**src/rtl/uart_rx_byte.sv**
```systemverilog
//------------------------------------------------------------------------------
// Module      : uart_rx_byte
// Description : 8N1 asynchronous serial receiver. The raw RX pin is brought
//               into the clk domain through a two-flop synchronizer. Each
//               bit is sampled at its midpoint. Good bytes are presented on
//               rx_data with a one-cycle rbyte_ready strobe. A low stop bit
//               gives a one-cycle frame_err strobe, and the byte is dropped.
// Ports       :
//   clk          in   1  system clock, all logic on posedge
//   rst          in   1  asynchronous reset, active low (0 = reset)
//   rx           in   1  raw serial line, idle high, asynchronous to clk
//   rx_data      out  8  last correctly framed byte, held until next good byte
//   rbyte_ready  out  1  one-cycle pulse, rx_data updates on the same edge
//   frame_err    out  1  one-cycle pulse, stop bit sampled low
//   busy         out  1  high while the receiver is not idle
// Revision    : 1.0 - initial release
//------------------------------------------------------------------------------
`timescale 1ns/1ps
`default_nettype none

module uart_rx_byte #(
  parameter int CLKS_PER_BIT = 868
) (
  input  logic       clk,
  input  logic       rst,
  input  logic       rx,
  output logic [7:0] rx_data,
  output logic       rbyte_ready,
  output logic       frame_err,
  output logic       busy
);

  // Terminal counts. START ends at the middle of the start bit.
  // Each later bit ends one full bit period after the previous sample.
  localparam logic [15:0] c_BIT_LAST  = 16'(CLKS_PER_BIT - 1);
  localparam logic [15:0] c_HALF_LAST = 16'((CLKS_PER_BIT / 2) - 1);

  typedef enum logic [2:0] {
    S_IDLE      = 3'd0,
    S_START     = 3'd1,
    S_DATA      = 3'd2,
    S_STOP      = 3'd3,
    S_WAIT_HIGH = 3'd4
  } state_t;

  // Registered state
  logic        r_sync1;
  logic        r_sync2;
  state_t      r_state;
  logic [15:0] r_cnt;
  logic [2:0]  r_idx;
  logic [7:0]  r_shreg;
  logic [7:0]  r_rx_data;
  logic        r_rbyte_ready;
  logic        r_frame_err;

  // Next-state values
  logic        w_rx_s;
  state_t      w_state_nxt;
  logic [15:0] w_cnt_nxt;
  logic [2:0]  w_idx_nxt;
  logic [7:0]  w_shreg_nxt;
  logic [7:0]  w_rx_data_nxt;
  logic        w_rbyte_ready_nxt;
  logic        w_frame_err_nxt;

  //--------------------------------------------------------------------------
  // Input synchronizer. It resets to the idle (high) line level, so a
  // reset does not look like a start edge.
  //--------------------------------------------------------------------------
  always_ff @(posedge clk or negedge rst) begin
    if (!rst) begin
      r_sync1 <= 1'b1;
      r_sync2 <= 1'b1;
    end else begin
      r_sync1 <= rx;
      r_sync2 <= r_sync1;
    end
  end

  assign w_rx_s = r_sync2;

  //--------------------------------------------------------------------------
  // State and datapath registers
  //--------------------------------------------------------------------------
  always_ff @(posedge clk or negedge rst) begin
    if (!rst) begin
      r_state       <= S_IDLE;
      r_cnt         <= 16'd0;
      r_idx         <= 3'd0;
      r_shreg       <= 8'h00;
      r_rx_data     <= 8'h00;
      r_rbyte_ready <= 1'b0;
      r_frame_err   <= 1'b0;
    end else begin
      r_state       <= w_state_nxt;
      r_cnt         <= w_cnt_nxt;
      r_idx         <= w_idx_nxt;
      r_shreg       <= w_shreg_nxt;
      r_rx_data     <= w_rx_data_nxt;
      r_rbyte_ready <= w_rbyte_ready_nxt;
      r_frame_err   <= w_frame_err_nxt;
    end
  end

  //--------------------------------------------------------------------------
  // Next-state logic. The counter clears every time the FSM enters a state,
  // so each terminal count is measured from that entry.
  //--------------------------------------------------------------------------
  always_comb begin
    w_state_nxt       = r_state;
    w_cnt_nxt         = r_cnt + 16'd1;
    w_idx_nxt         = r_idx;
    w_shreg_nxt       = r_shreg;
    w_rx_data_nxt     = r_rx_data;
    w_rbyte_ready_nxt = 1'b0;
    w_frame_err_nxt   = 1'b0;

    case (r_state)
      S_IDLE: begin
        w_cnt_nxt = 16'd0;
        if (!w_rx_s) begin
          w_state_nxt = S_START;
        end
      end

      S_START: begin
        if (r_cnt == c_HALF_LAST) begin
          w_cnt_nxt = 16'd0;
          if (!w_rx_s) begin
            w_state_nxt = S_DATA;
            w_idx_nxt   = 3'd0;
          end else begin
            // The line went high again before mid-start: treat it as a
            // glitch and drop it silently.
            w_state_nxt = S_IDLE;
          end
        end
      end

      S_DATA: begin
        if (r_cnt == c_BIT_LAST) begin
          w_cnt_nxt   = 16'd0;
          w_shreg_nxt = {w_rx_s, r_shreg[7:1]};   // LSB arrives first
          w_idx_nxt   = r_idx + 3'd1;
          if (r_idx == 3'd7) begin
            w_state_nxt = S_STOP;
          end
        end
      end

      S_STOP: begin
        // The FSM decides at mid-stop, so IDLE is ready again before the
        // stop bit ends. A start bit can then follow right after it.
        if (r_cnt == c_BIT_LAST) begin
          w_cnt_nxt = 16'd0;
          if (w_rx_s) begin
            w_rx_data_nxt     = r_shreg;
            w_rbyte_ready_nxt = 1'b1;
            w_state_nxt       = S_IDLE;
          end else begin
            w_frame_err_nxt   = 1'b1;
            w_state_nxt       = S_WAIT_HIGH;
          end
        end
      end

      S_WAIT_HIGH: begin
        // A held-low line (break) must not be taken as a new start bit.
        w_cnt_nxt = 16'd0;
        if (w_rx_s) begin
          w_state_nxt = S_IDLE;
        end
      end

      default: begin
        w_cnt_nxt   = 16'd0;
        w_state_nxt = S_IDLE;
      end
    endcase
  end

  //--------------------------------------------------------------------------
  // Outputs
  //--------------------------------------------------------------------------
  assign rx_data     = r_rx_data;
  assign rbyte_ready = r_rbyte_ready;
  assign frame_err   = r_frame_err;
  assign busy        = (r_state != S_IDLE);

endmodule

`default_nettype wire

```
**config.mk**
```make
export PLATFORM = ihp-sg13g2
export DESIGN_NAME = uart_rx_byte
export DESIGN_NICKNAME = d
export VERILOG_FILES = /design/src/rtl/uart_rx_byte.sv
export SDC_FILE = /design/constraint.sdc
export NUM_CORES = 1
export LEC_CHECK = 0
export BUFFER_PORTS_ARGS = -buffer_cell sg13g2_buf_4
export CAP_MARGIN = 30
export CORE_UTILIZATION = 57
export DETAILED_ROUTE_END_ITERATION = 10
export PLACE_DENSITY = 0.79
export SYNTH_ARGS = -nofsm -noshare
export SYNTH_HDL_FRONTEND = slang
export SYNTH_SLANG_ARGS = --single-unit
```
**constraint.sdc**
```tcl
create_clock -name clk -period 2.4 [get_ports clk]
set_input_delay 0.48 -clock clk [delete_from_list [all_inputs] [get_ports clk]]
set_output_delay 0.48 -clock clk [all_outputs]
set_load 0.005 [all_outputs]
```
==> out/metrics.yaml, run 1 <==
status:
  status: "completed"
floorplanning:
  core_um2: 5880
  die_width_um: 113
  rows: 20
  tap_cells: 0
  die_area_um2: 12800
  die_h_um: 113
  initial_core_util_pct: 59.1
  top_level_ports: 14
place:
  dpl_cell_area_um2: 3710
  port_buffers: 13
  globalplace.congestion: 0.458
  dpl.hpwl_um: 3940
  place_ws_ps: 936
hold_path:
  min_path_type: "reg2reg"
cts:
  cts_buffers: 9
  cts-htree-levels: 3
  cts.clk_slew.worst_paths_ps: 40
  root_buffer: "buf_4"
  hold_buffers: 0
  clk_latency_ps: 230
  cts_buffer_depth: 2
  tritoncts: "done"
  cts_sinks: 42
  cts-resized-gates: 0
  cts_setup_buffers: 0
synthesis:
  synth_area_leader_cell: "dfrbpq_1"
  netlist_area_um2: 3480
  synthCells: 179
  ys_seq_area_share_pct: 59.2
  synthTopCellsByArea: "dfrbpq_1 (59%), mux2_1 (8.4%), nor2_1 (5.6%)"
  ys.warnings.count: 1
  post-synth-top-count-cell: "dfrbpq_1"
  synth_fp_nets: 182
  yosys-top-cells-count: "dfrbpq_1 (42), nor2_1 (27), mux2_1 (16)"
  synth_top_area_share_pct: 59.2
  ys_ff_latch: 42
  synth_top_flop_cell: "dfrbpq_1"
  ys_types: 25
  postSynthAreaPerCell_um2: 19.4
pwr:
  total_power_uw: 1430
  power_density_nw_per_um2: 370
  p_leak_uw: 0.145
  ir_worst_vdd_mv: 4.00
global_route:
  grtUsageTotal_pct: 6.26
  grt_pass1_vias: 1378
  antenna_found_initial: 0
  grt_start_max_net_pins: 9
  overflow: 0
  grt_pass1_wl_um: 8670
detailed_routing:
  drt_iter0_drc: 60
  routed_via_density: 6.58
  wl_um: 5240
  antenna_left: 0
  dr_wl_metal3_um: 2110
  drc: 0
  post_drt_wl_per_cell_um: 24.6
  firstDrtPassIters: 4
  wl_metal4_um: 149
  wl_metal2_um: 2980
  num_vias: 1401
critical_path:
  rrSetupSlack_ps: 920
  path_max_fanout: 7
  cp.depth: 5
  setup.worst_path.end: "r_cnt[12]$_DFF_PN0_"
  crit_slowest_cell: "nor4_2"
  max_stage_delay_ps: 390
  cpMostUsedCell: "nand4_1"
  startpoint_type: "register"
  crit_family: "simple AND/OR/NAND/NOR gates"
  path_class: "reg2reg"
  worstPathArrival_ps: 1590
  worstSetupStartpoint: "r_cnt[0]$_DFF_PN0_"
  endpoint_kind: "register"
  cp_data_required_time_ps: 2500
  r2r_cells: 5
  cp_cell_sequence: "nand4_1 > nor4_2 > nand4_1 > xor2_1 > nor2_1"
  timing.rr.start: "r_cnt[0]$_DFF_PN0_"
  r2r-end: "r_cnt[12]$_DFF_PN0_"
  cp_num_buf_inv: 0
timing:
  rsz0062_at_grt: "no"
  finalClockSkew_ps: 8.23
  slew_headroom_pct: 85.8
  slew_violations: 0
  fin_crit_sh_pct: 61.8
  fin_crit_ps: 1480
  fmax_mhz: 674
  fin_ws_ps: 916
  setup_viol: 0
  whs_ps: 196
  timing.final.hold_violations: 0
  tightest_slew_ps: 357
  setup_tns_ps: 0
  drv_fanout: 0
layout:
  syn_to_final_growth_pct: 11.3
  nets: 212
  final_area_um2: 3870
  antenna_cells: 0
  layout-drive-gt1-share_pct: 10.8
job:
  max-cap-violations: 0
==> cell usage in the layout, fill, tap and decap left out <==
cell	count
buf_1	11
and4_1	1
nand4_1	5
o21ai_1	3
or4_1	1
xnor2_1	4
or2_1	3
nor2_1	27
nand2_1	13
and3_1	2
nor4_2	1
nand3_1	5
nand2b_1	5
xor2_1	10
nor4_1	5
buf_4	22
a21o_1	3
a21oi_1	9
dfrbpq_1	42
and2_1	4
nor2b_1	1
inv_1	15
mux2_1	16
a22oi_1	3
nor3_1	2
==> layer usage <==
| layer | up-vias | GRT usage [%] | part of all wire (%) |
|---|---|---|---|
| Metal1 | 709 | - | - |
| Metal2 | 653 | 17.2 | 57 |
| Metal3 | 39 | 8.89 | 40 |
| Metal4 | 0 | 0 | 2.8 |
| Metal5 | - | 0 | 0 |
==> where the power goes <==
group          switching [uW]  internal, uW
Clock                     162           145
Sequential               29.7           997
Combinational            56.8          42.2
Total                     249          1180
==> cells by family after synthesis <==
kind of cell,Yosys count,synth area share [%]
AOI/OAI and AO/OA,18,5.16
xor gates and xnor gates,14,5.85
buffers and inverters,14,2.56
DFF,42,59.2
muxes,16,8.35
and+or+nand+nor,75,18.9
==> sequential cells by signal, indices dropped and copies added, names as in the netlist <==
signal       count
frame_err        1
r_cnt           16
r_idx            3
r_shreg          8
r_state          3
r_sync1          1
r_sync2          1
rbyte_ready      1
rx_data          8
==> worst min-delay path by stage <==
stage                   endpoint  cells past startpoint         startpoint  slack [ps]
6_report       r_sync2$_DFF_PN1_                      0  r_sync1$_DFF_PN1_         200
3_5_place_dp   r_sync2$_DFF_PN1_                      0  r_sync1$_DFF_PN1_         190
2_1_floorplan  r_sync2$_DFF_PN1_                      0  r_sync1$_DFF_PN1_         180
4_1_cts        r_sync2$_DFF_PN1_                      0  r_sync1$_DFF_PN1_         200
5_1_grt        r_sync2$_DFF_PN1_                      0  r_sync1$_DFF_PN1_         200
3_3_place_gp   r_sync2$_DFF_PN1_                      0  r_sync1$_DFF_PN1_         180
==> stage by stage <==
step	util, %	cells
after global routing	65.8	213
after floorplan	-	179
final	65.8	213
after CTS	65.8	213
after detailed placement	63.0	198
after global placement	63.0	198
==> area by class of cell <==
type                    instances  area (um2)
inverters                       9        49.0
clock buffers                   9         131
clock inverters                 6        32.7
multi-input cells             123        1330
repair buffers                 24         269
fillers                       290        2010
flip-flops and latches         42        2060
Power figures use the tool's default switching activity.
==> run 2, diff against run 1 <==
Clock period 2.4 ns to 1.4 ns, I/O delays scaled along.
==> run 2 against run 1 <==
  * Final cell count increased by 3.8%
  * Sequential share of layout area decreased by 1.2 points
  * Core utilization increased by 1.8 points
  * Power increased by 73%
  * Die area unchanged
  * Combinational power increased by 100%
  * Maximum frequency increased by 14%
  * Via count about the same
  * Register-to-register slack got worse by 820 ps
  * Hold slack got worse by 21 ps
  * Design area increased by 2.7%
  * Clock skew decreased by 1.5 ps
==> out/metrics.yaml, run 2 (synthesis gave the netlist of run 1 again) <==
layout:
  mostFrequentLayoutCells: "dfrbpq_1 (39), nor2_1 (27), buf_4 (23)"
  antenna_cells: 0  # unchanged
  syn_to_final_growth_pct: 14.2
  seq_area_um2: 2060  # +0.26%
  layout.cells.non_filler: 221  # +3.8%
  multi_input_area_um2: 1360  # +2.2%
  final_area_um2: 3970  # +2.7%
  mostFrequentLayoutCell: "dfrbpq_1"
  finalCoreUtilization_pct: 67.6  # +1.8 points
  fill_cells: 276  # -4.8%
  regMostFlops: "r_cnt"
  layout-drive-gt1-share_pct: 14.9  # +4.1 points
  largest_reg_flops: 16  # unchanged
  nets: 220  # +3.8%
critical_path:
  cp_num_buf_inv: 1  # +1
  max_stage_delay_ps: 250  # -140 ps
  path_max_fanout: 8  # +1
  startpoint_type: "register"
  cp_cell_sequence: "nand2b_1 > or4_1 > nor3_1 > buf_2 > mux2_1"
  endpoint_kind: "register"
  path_class: "reg2reg"
  crit_slowest_cell: "or4_1"
  crit_family: "simple AND/OR/NAND/NOR gates"
  cp_data_required_time_ps: 1500  # -1000 ps
  worstPathArrival_ps: 1410  # -180 ps
floorplanning:
  core_um2: 5880  # unchanged
  tap_cells: 0  # unchanged
  die_width_um: 113  # unchanged
  rows: 20  # unchanged
  die_h_um: 113  # unchanged
  initial_core_util_pct: 59.1  # unchanged
  die_area_um2: 12800  # unchanged
  top_level_ports: 14  # unchanged
cts:
  clk_latency_ps: 220  # about the same
  root_buffer: "buf_4"
  cts.clk_slew.worst_paths_ps: 40  # about the same
  cts_sinks: 42  # unchanged
  cts_buffer_depth: 2  # unchanged
  tritoncts: "done"
  cts_buffers: 9  # unchanged
  cts-htree-levels: 3  # unchanged
pwr:
  swShare_pct: 17.2  # -0.15 points
  power_density_nw_per_um2: 623  # +68%
  p_int_uw: 2050  # +73%
  comb_power_share_pct: 8.1  # +1.2 points
  p_leak_uw: 0.141  # -2.5%
  ir_worst_vdd_mv: 6.63  # +66%
  seqPwrFrac_pct: 71.0  # -0.6 points
  power.switching_uw: 426  # +71%
  p_clk_share_pct: 20.9  # -0.6 points
detailed_routing:
  post_drt_wl_per_cell_um: 23.9  # -2.9%
  wl_um: 5280  # +0.78%
  wl_metal4_um: 139  # -6.7%
  drt_iter0_drc: 89  # +48%
  firstDrtPassIters: 4  # unchanged
  antenna_left: 0  # unchanged
  dr_wl_metal3_um: 2090  # -0.62%
  drc: 0  # unchanged
  dr.max_layer_used: "Metal4"
  num_vias: 1400  # -0.071%
  wl_metal2_um: 3050  # +2.2%
  routed_via_density: 6.33  # -3.7%
timing:
  fin_crit_sh_pct: 93.3  # +31 points
  setup_tns_ps: 0  # unchanged
  finalClockSkew_ps: 6.71  # -1.53 ps
  slew_headroom_pct: 86.4  # +0.64 points
  fmax_mhz: 766  # +14%
  setup_viol: 0  # unchanged
  slew_violations: 0  # unchanged
  timing.final.hold_violations: 0  # unchanged
  tightest_slew_ps: 341  # -16.1 ps
  drv_fanout: 0  # unchanged
  rsz0062_at_grt: "yes"
  fin_crit_ps: 1310  # -178 ps
global_route:
  grt_pass1_vias: 1372  # -0.44%
  overflow: 0  # unchanged
  grt_start_max_net_pins: 9  # unchanged
  grtUsageTotal_pct: 6.18  # -0.082 points
  antenna_found_initial: 0  # unchanged
  grt_pass1_wl_um: 8590  # -0.91%
job:
  max-cap-violations: 0  # unchanged
place:
  globalplace.congestion: 0.459  # +0.22%
  port_buffers: 13  # unchanged
  dpl_cell_area_um2: 3740  # +1.1%
  dpl.hpwl_um: 3940  # -0.11%
  dp_cells: 203  # +2.5%
hold_path:
  min_path_type: "in2reg"
status:
  status: "completed"
[run 2: changes by cell type in the layout (fill, tap and decap cells not counted)]
cell / delta
buf_2: +2
nor4_1: -2
buf_4: +1
buf_1: +5
dfrbpq_1: -3
dfrbpq_2: +3
nand2_1: -2
nand2_2: +2
nor4_2: +2
[run 2: cell type report]
type	instances	share of cell area, %
clock buffers	9	3.29
clock inverters	6	0.822
inverters	9	1.23
multi-input cells	123	34.2
flip-flops and latches	42	51.9
repair buffers	32	8.50
[run 2: stage by stage]
stage          hold WS [ps]  setup WS, ps  power, uW
5_1_grt                 153         -7.40       2560
6_report                175          93.7       2480
2_1_floorplan           184           213       1880
4_1_cts                 170          18.2       2470
3_3_place_gp            185          73.9       1940
3_5_place_dp            188          10.2       1960
[run 2: worst paths after layout]
check	depth (start not counted)	startpoint	slack (ps)	endpoint
worst max-delay path	5	r_cnt[7]$_DFF_PN0_	90	r_shreg[0]$_DFFE_PN0P_
worst min-delay path	2	rx	180	r_sync1$_DFF_PN1_
worst max register to register	5	r_cnt[7]$_DFF_PN0_	90	r_shreg[0]$_DFFE_PN0P_
worst min register to register	0	r_sync1$_DFF_PN1_	200	r_sync2$_DFF_PN1_
max in group asynchronous	2	rst	840	rx_data[1]$_DFFE_PN0P_
min in group asynchronous	1	rst	260	r_idx[2]$_DFFE_PN0P_
[run 2: power groups by stage]
stage	logic (uW)	registers, uW	clock network [uW]
finish	200	1760	518
CTS	189	1750	530
floorplan	121	1760	0
global placement	177	1760	0
detailed placement	188	1770	0
global route	223	1760	572
[run 2: per-layer routing]
metal | up-vias | global-route usage, %
Metal4 | 0 | 0.114
Metal1 | 725 | -
Metal5 | - | 0
Metal2 | 639 | 16.9
Metal3 | 36 | 8.74
[run 2: what timing repair did]
action,4_1_cts,5_1_grt
endpoints found under the hold margin,0,0
pin swaps,0,3
setup buffers,0,3
hold buffers,0,0
endpoints found under the setup margin,3,22
resized for setup,1,7
==> run 3, diff against run 2 <==
Settings changed: PLACE_DENSITY 0.79 to default, PLACE_DENSITY_LB_ADDON from default to 0.08.
==> run 3 against run 2 <==
  * Non-clock buffer count is 3 higher
  * First-iteration DRC count is 15% higher
  * Setup slack better by 34 ps
  * Global-route usage hardly changed
  * Clock skew is 3.1 ps higher
  * Critical path type unchanged
==> out/metrics.yaml, run 3 (synthesis gave the netlist of run 1 again) <==
status:
  status: "completed"
floorplanning:
  top_level_ports: 14  # unchanged
  core_um2: 5880  # unchanged
  die_area_um2: 12800  # unchanged
  die_width_um: 113  # unchanged
  initial_core_util_pct: 59.1  # unchanged
  tap_cells: 0  # unchanged
  rows: 20  # unchanged
  die_h_um: 113  # unchanged
timing:
  timing.final.hold_violations: 0  # unchanged
  tightest_slew_ps: 351  # +9.66 ps
  slew_violations: 0  # unchanged
  setup_tns_ps: 0  # unchanged
  drv_fanout: 0  # unchanged
  fin_crit_sh_pct: 90.9  # -2.4 points
  setup_viol: 0  # unchanged
  rsz0062_at_grt: "no"
  fin_crit_ps: 1270  # -34.2 ps
  fmax_mhz: 786  # +2.7%
  finalClockSkew_ps: 9.79  # +3.08 ps
  slew_headroom_pct: 86.0  # -0.39 points
layout:
  multi_input_area_um2: 1370  # +0.53%
  antenna_cells: 0  # unchanged
  mostFrequentLayoutCells: "dfrbpq_1 (41), nor2_1 (26), buf_4 (23)"
  nets: 223  # +1.4%
  fill_cells: 276  # unchanged
  largest_reg_flops: 16  # unchanged
  mostFrequentLayoutCell: "dfrbpq_1"
  seq_area_um2: 2060  # -0.18%
  syn_to_final_growth_pct: 14.9
  regMostFlops: "r_cnt"
  layout-drive-gt1-share_pct: 13.8  # -1.1 points
detailed_routing:
  post_drt_wl_per_cell_um: 23.1  # -3.4%
  antenna_left: 0  # unchanged
  drt_iter0_drc: 102  # +15%
  routed_via_density: 6.13  # -3.2%
  wl_metal4_um: 131  # -5.8%
  dr_wl_metal3_um: 2240  # +6.9%
  wl_um: 5170  # -2.1%
  num_vias: 1374  # -1.9%
  drc: 0  # unchanged
  firstDrtPassIters: 5  # +1
  wl_metal2_um: 2800  # -8.1%
job:
  max-cap-violations: 0  # unchanged
place:
  dpl.hpwl_um: 3810  # -3.3%
  globalplace.congestion: 0.467  # +1.8%
  port_buffers: 13  # unchanged
pwr:
  total_power_uw: 2480  # about the same
  power_density_nw_per_um2: 620  # -0.56%
  ir_worst_vdd_mv: 3.31  # -50%
  p_leak_uw: 0.139  # -1.8%
critical_path:
  path_max_fanout: 8  # unchanged
  cp_cell_sequence: "nand2_2 > or4_1 > nor2_2 > nand4_1 > buf_4 > mux2_1"
  startpoint_type: "register"
  path_class: "reg2reg"
  endpoint_kind: "register"
  cp_data_required_time_ps: 1510  # about the same
  crit_slowest_cell: "or4_1"
  max_stage_delay_ps: 270  # +20 ps
  crit_family: "simple AND/OR/NAND/NOR gates"
  worstPathArrival_ps: 1380  # -30 ps
  cp_num_buf_inv: 1  # unchanged
global_route:
  overflow: 0  # unchanged
  grt_start_max_net_pins: 9  # unchanged
  grtUsageTotal_pct: 6.13  # -0.049 points
  antenna_found_initial: 0  # unchanged
  grt_pass1_vias: 1380  # +0.58%
  grt_pass1_wl_um: 8560  # -0.34%
hold_path:
  min_path_type: "in2reg"
cts:
  clk_latency_ps: 230  # about the same
  hold_buffers: 0  # unchanged
  tritoncts: "done"
  cts.clk_slew.worst_paths_ps: 50  # about the same
  cts-htree-levels: 3  # unchanged
  root_buffer: "buf_4"
  cts_buffers: 9  # unchanged
  cts_sinks: 42  # unchanged
  cts_buffer_depth: 2  # unchanged
==> run 3: cell types whose count changed in the layout (fill, tap and decap cells not counted), sizes merged <==
cell	before	now
buf	41	44
==> run 3: worst paths after layout <==
check,start,cells past startpoint,slack [ps],endpoint
max,r_cnt[1]$_DFF_PN0_,6,130,rx_data[0]$_DFFE_PN0P_
min,rx,2,170,r_sync1$_DFF_PN1_
max reg2reg,r_cnt[1]$_DFF_PN0_,6,130,rx_data[0]$_DFFE_PN0P_
min reg2reg,r_sync1$_DFF_PN1_,0,200,r_sync2$_DFF_PN1_
max in group asynchronous,rst,2,820,r_cnt[11]$_DFF_PN0_
min in group asynchronous,rst,1,260,frame_err$_DFF_PN0_
==> run 3: final cells by class <==
class	count	area share (%)
flip-flops and latches	42	51.5
repair buffers	35	8.95
inverters	9	1.23
clock buffers	9	3.27
multi-input cells	123	34.2
clock inverters	6	0.817
==> run 3: power by group <==
part,switching (uW),internal [uW]
clock,276,249
combinational,106,84.3
sequential,50.1,1710
total,432,2040
==> run 3: what timing repair did <==
item / in CTS / in global routing
endpoints found under the setup margin: 7 / 20
setup buffers: 0 / 6
gates resized for setup: 0 / 6
pin swaps: 1 / 2
hold endpoints to repair: 0 / 0
==> run 3: metal layers <==
| metal | GRT usage (%) | up-vias | share of wire [%] |
|---|---|---|---|
| Metal5 | 0 | - | 0 |
| Metal3 | 9.52 | 31 | 43 |
| Metal2 | 15.7 | 615 | 54 |
| Metal1 | - | 728 | - |
| Metal4 | 0 | 0 | 2.5 |
==> run 3: stage by stage <==
stage                     instance area [um2]  util, %  instances  worst slack, ps  hold WS (ps)
final                                    4000     68.0        224              128           173
after global placement                   3750     63.8        203             79.6           185
after detailed placement                 3750     63.8        203             60.7           185
after floorplan                          3480        -        179              213           184
after global routing                     4000     68.0        224             4.75           150
after CTS                                3910     66.5        218             5.38           166
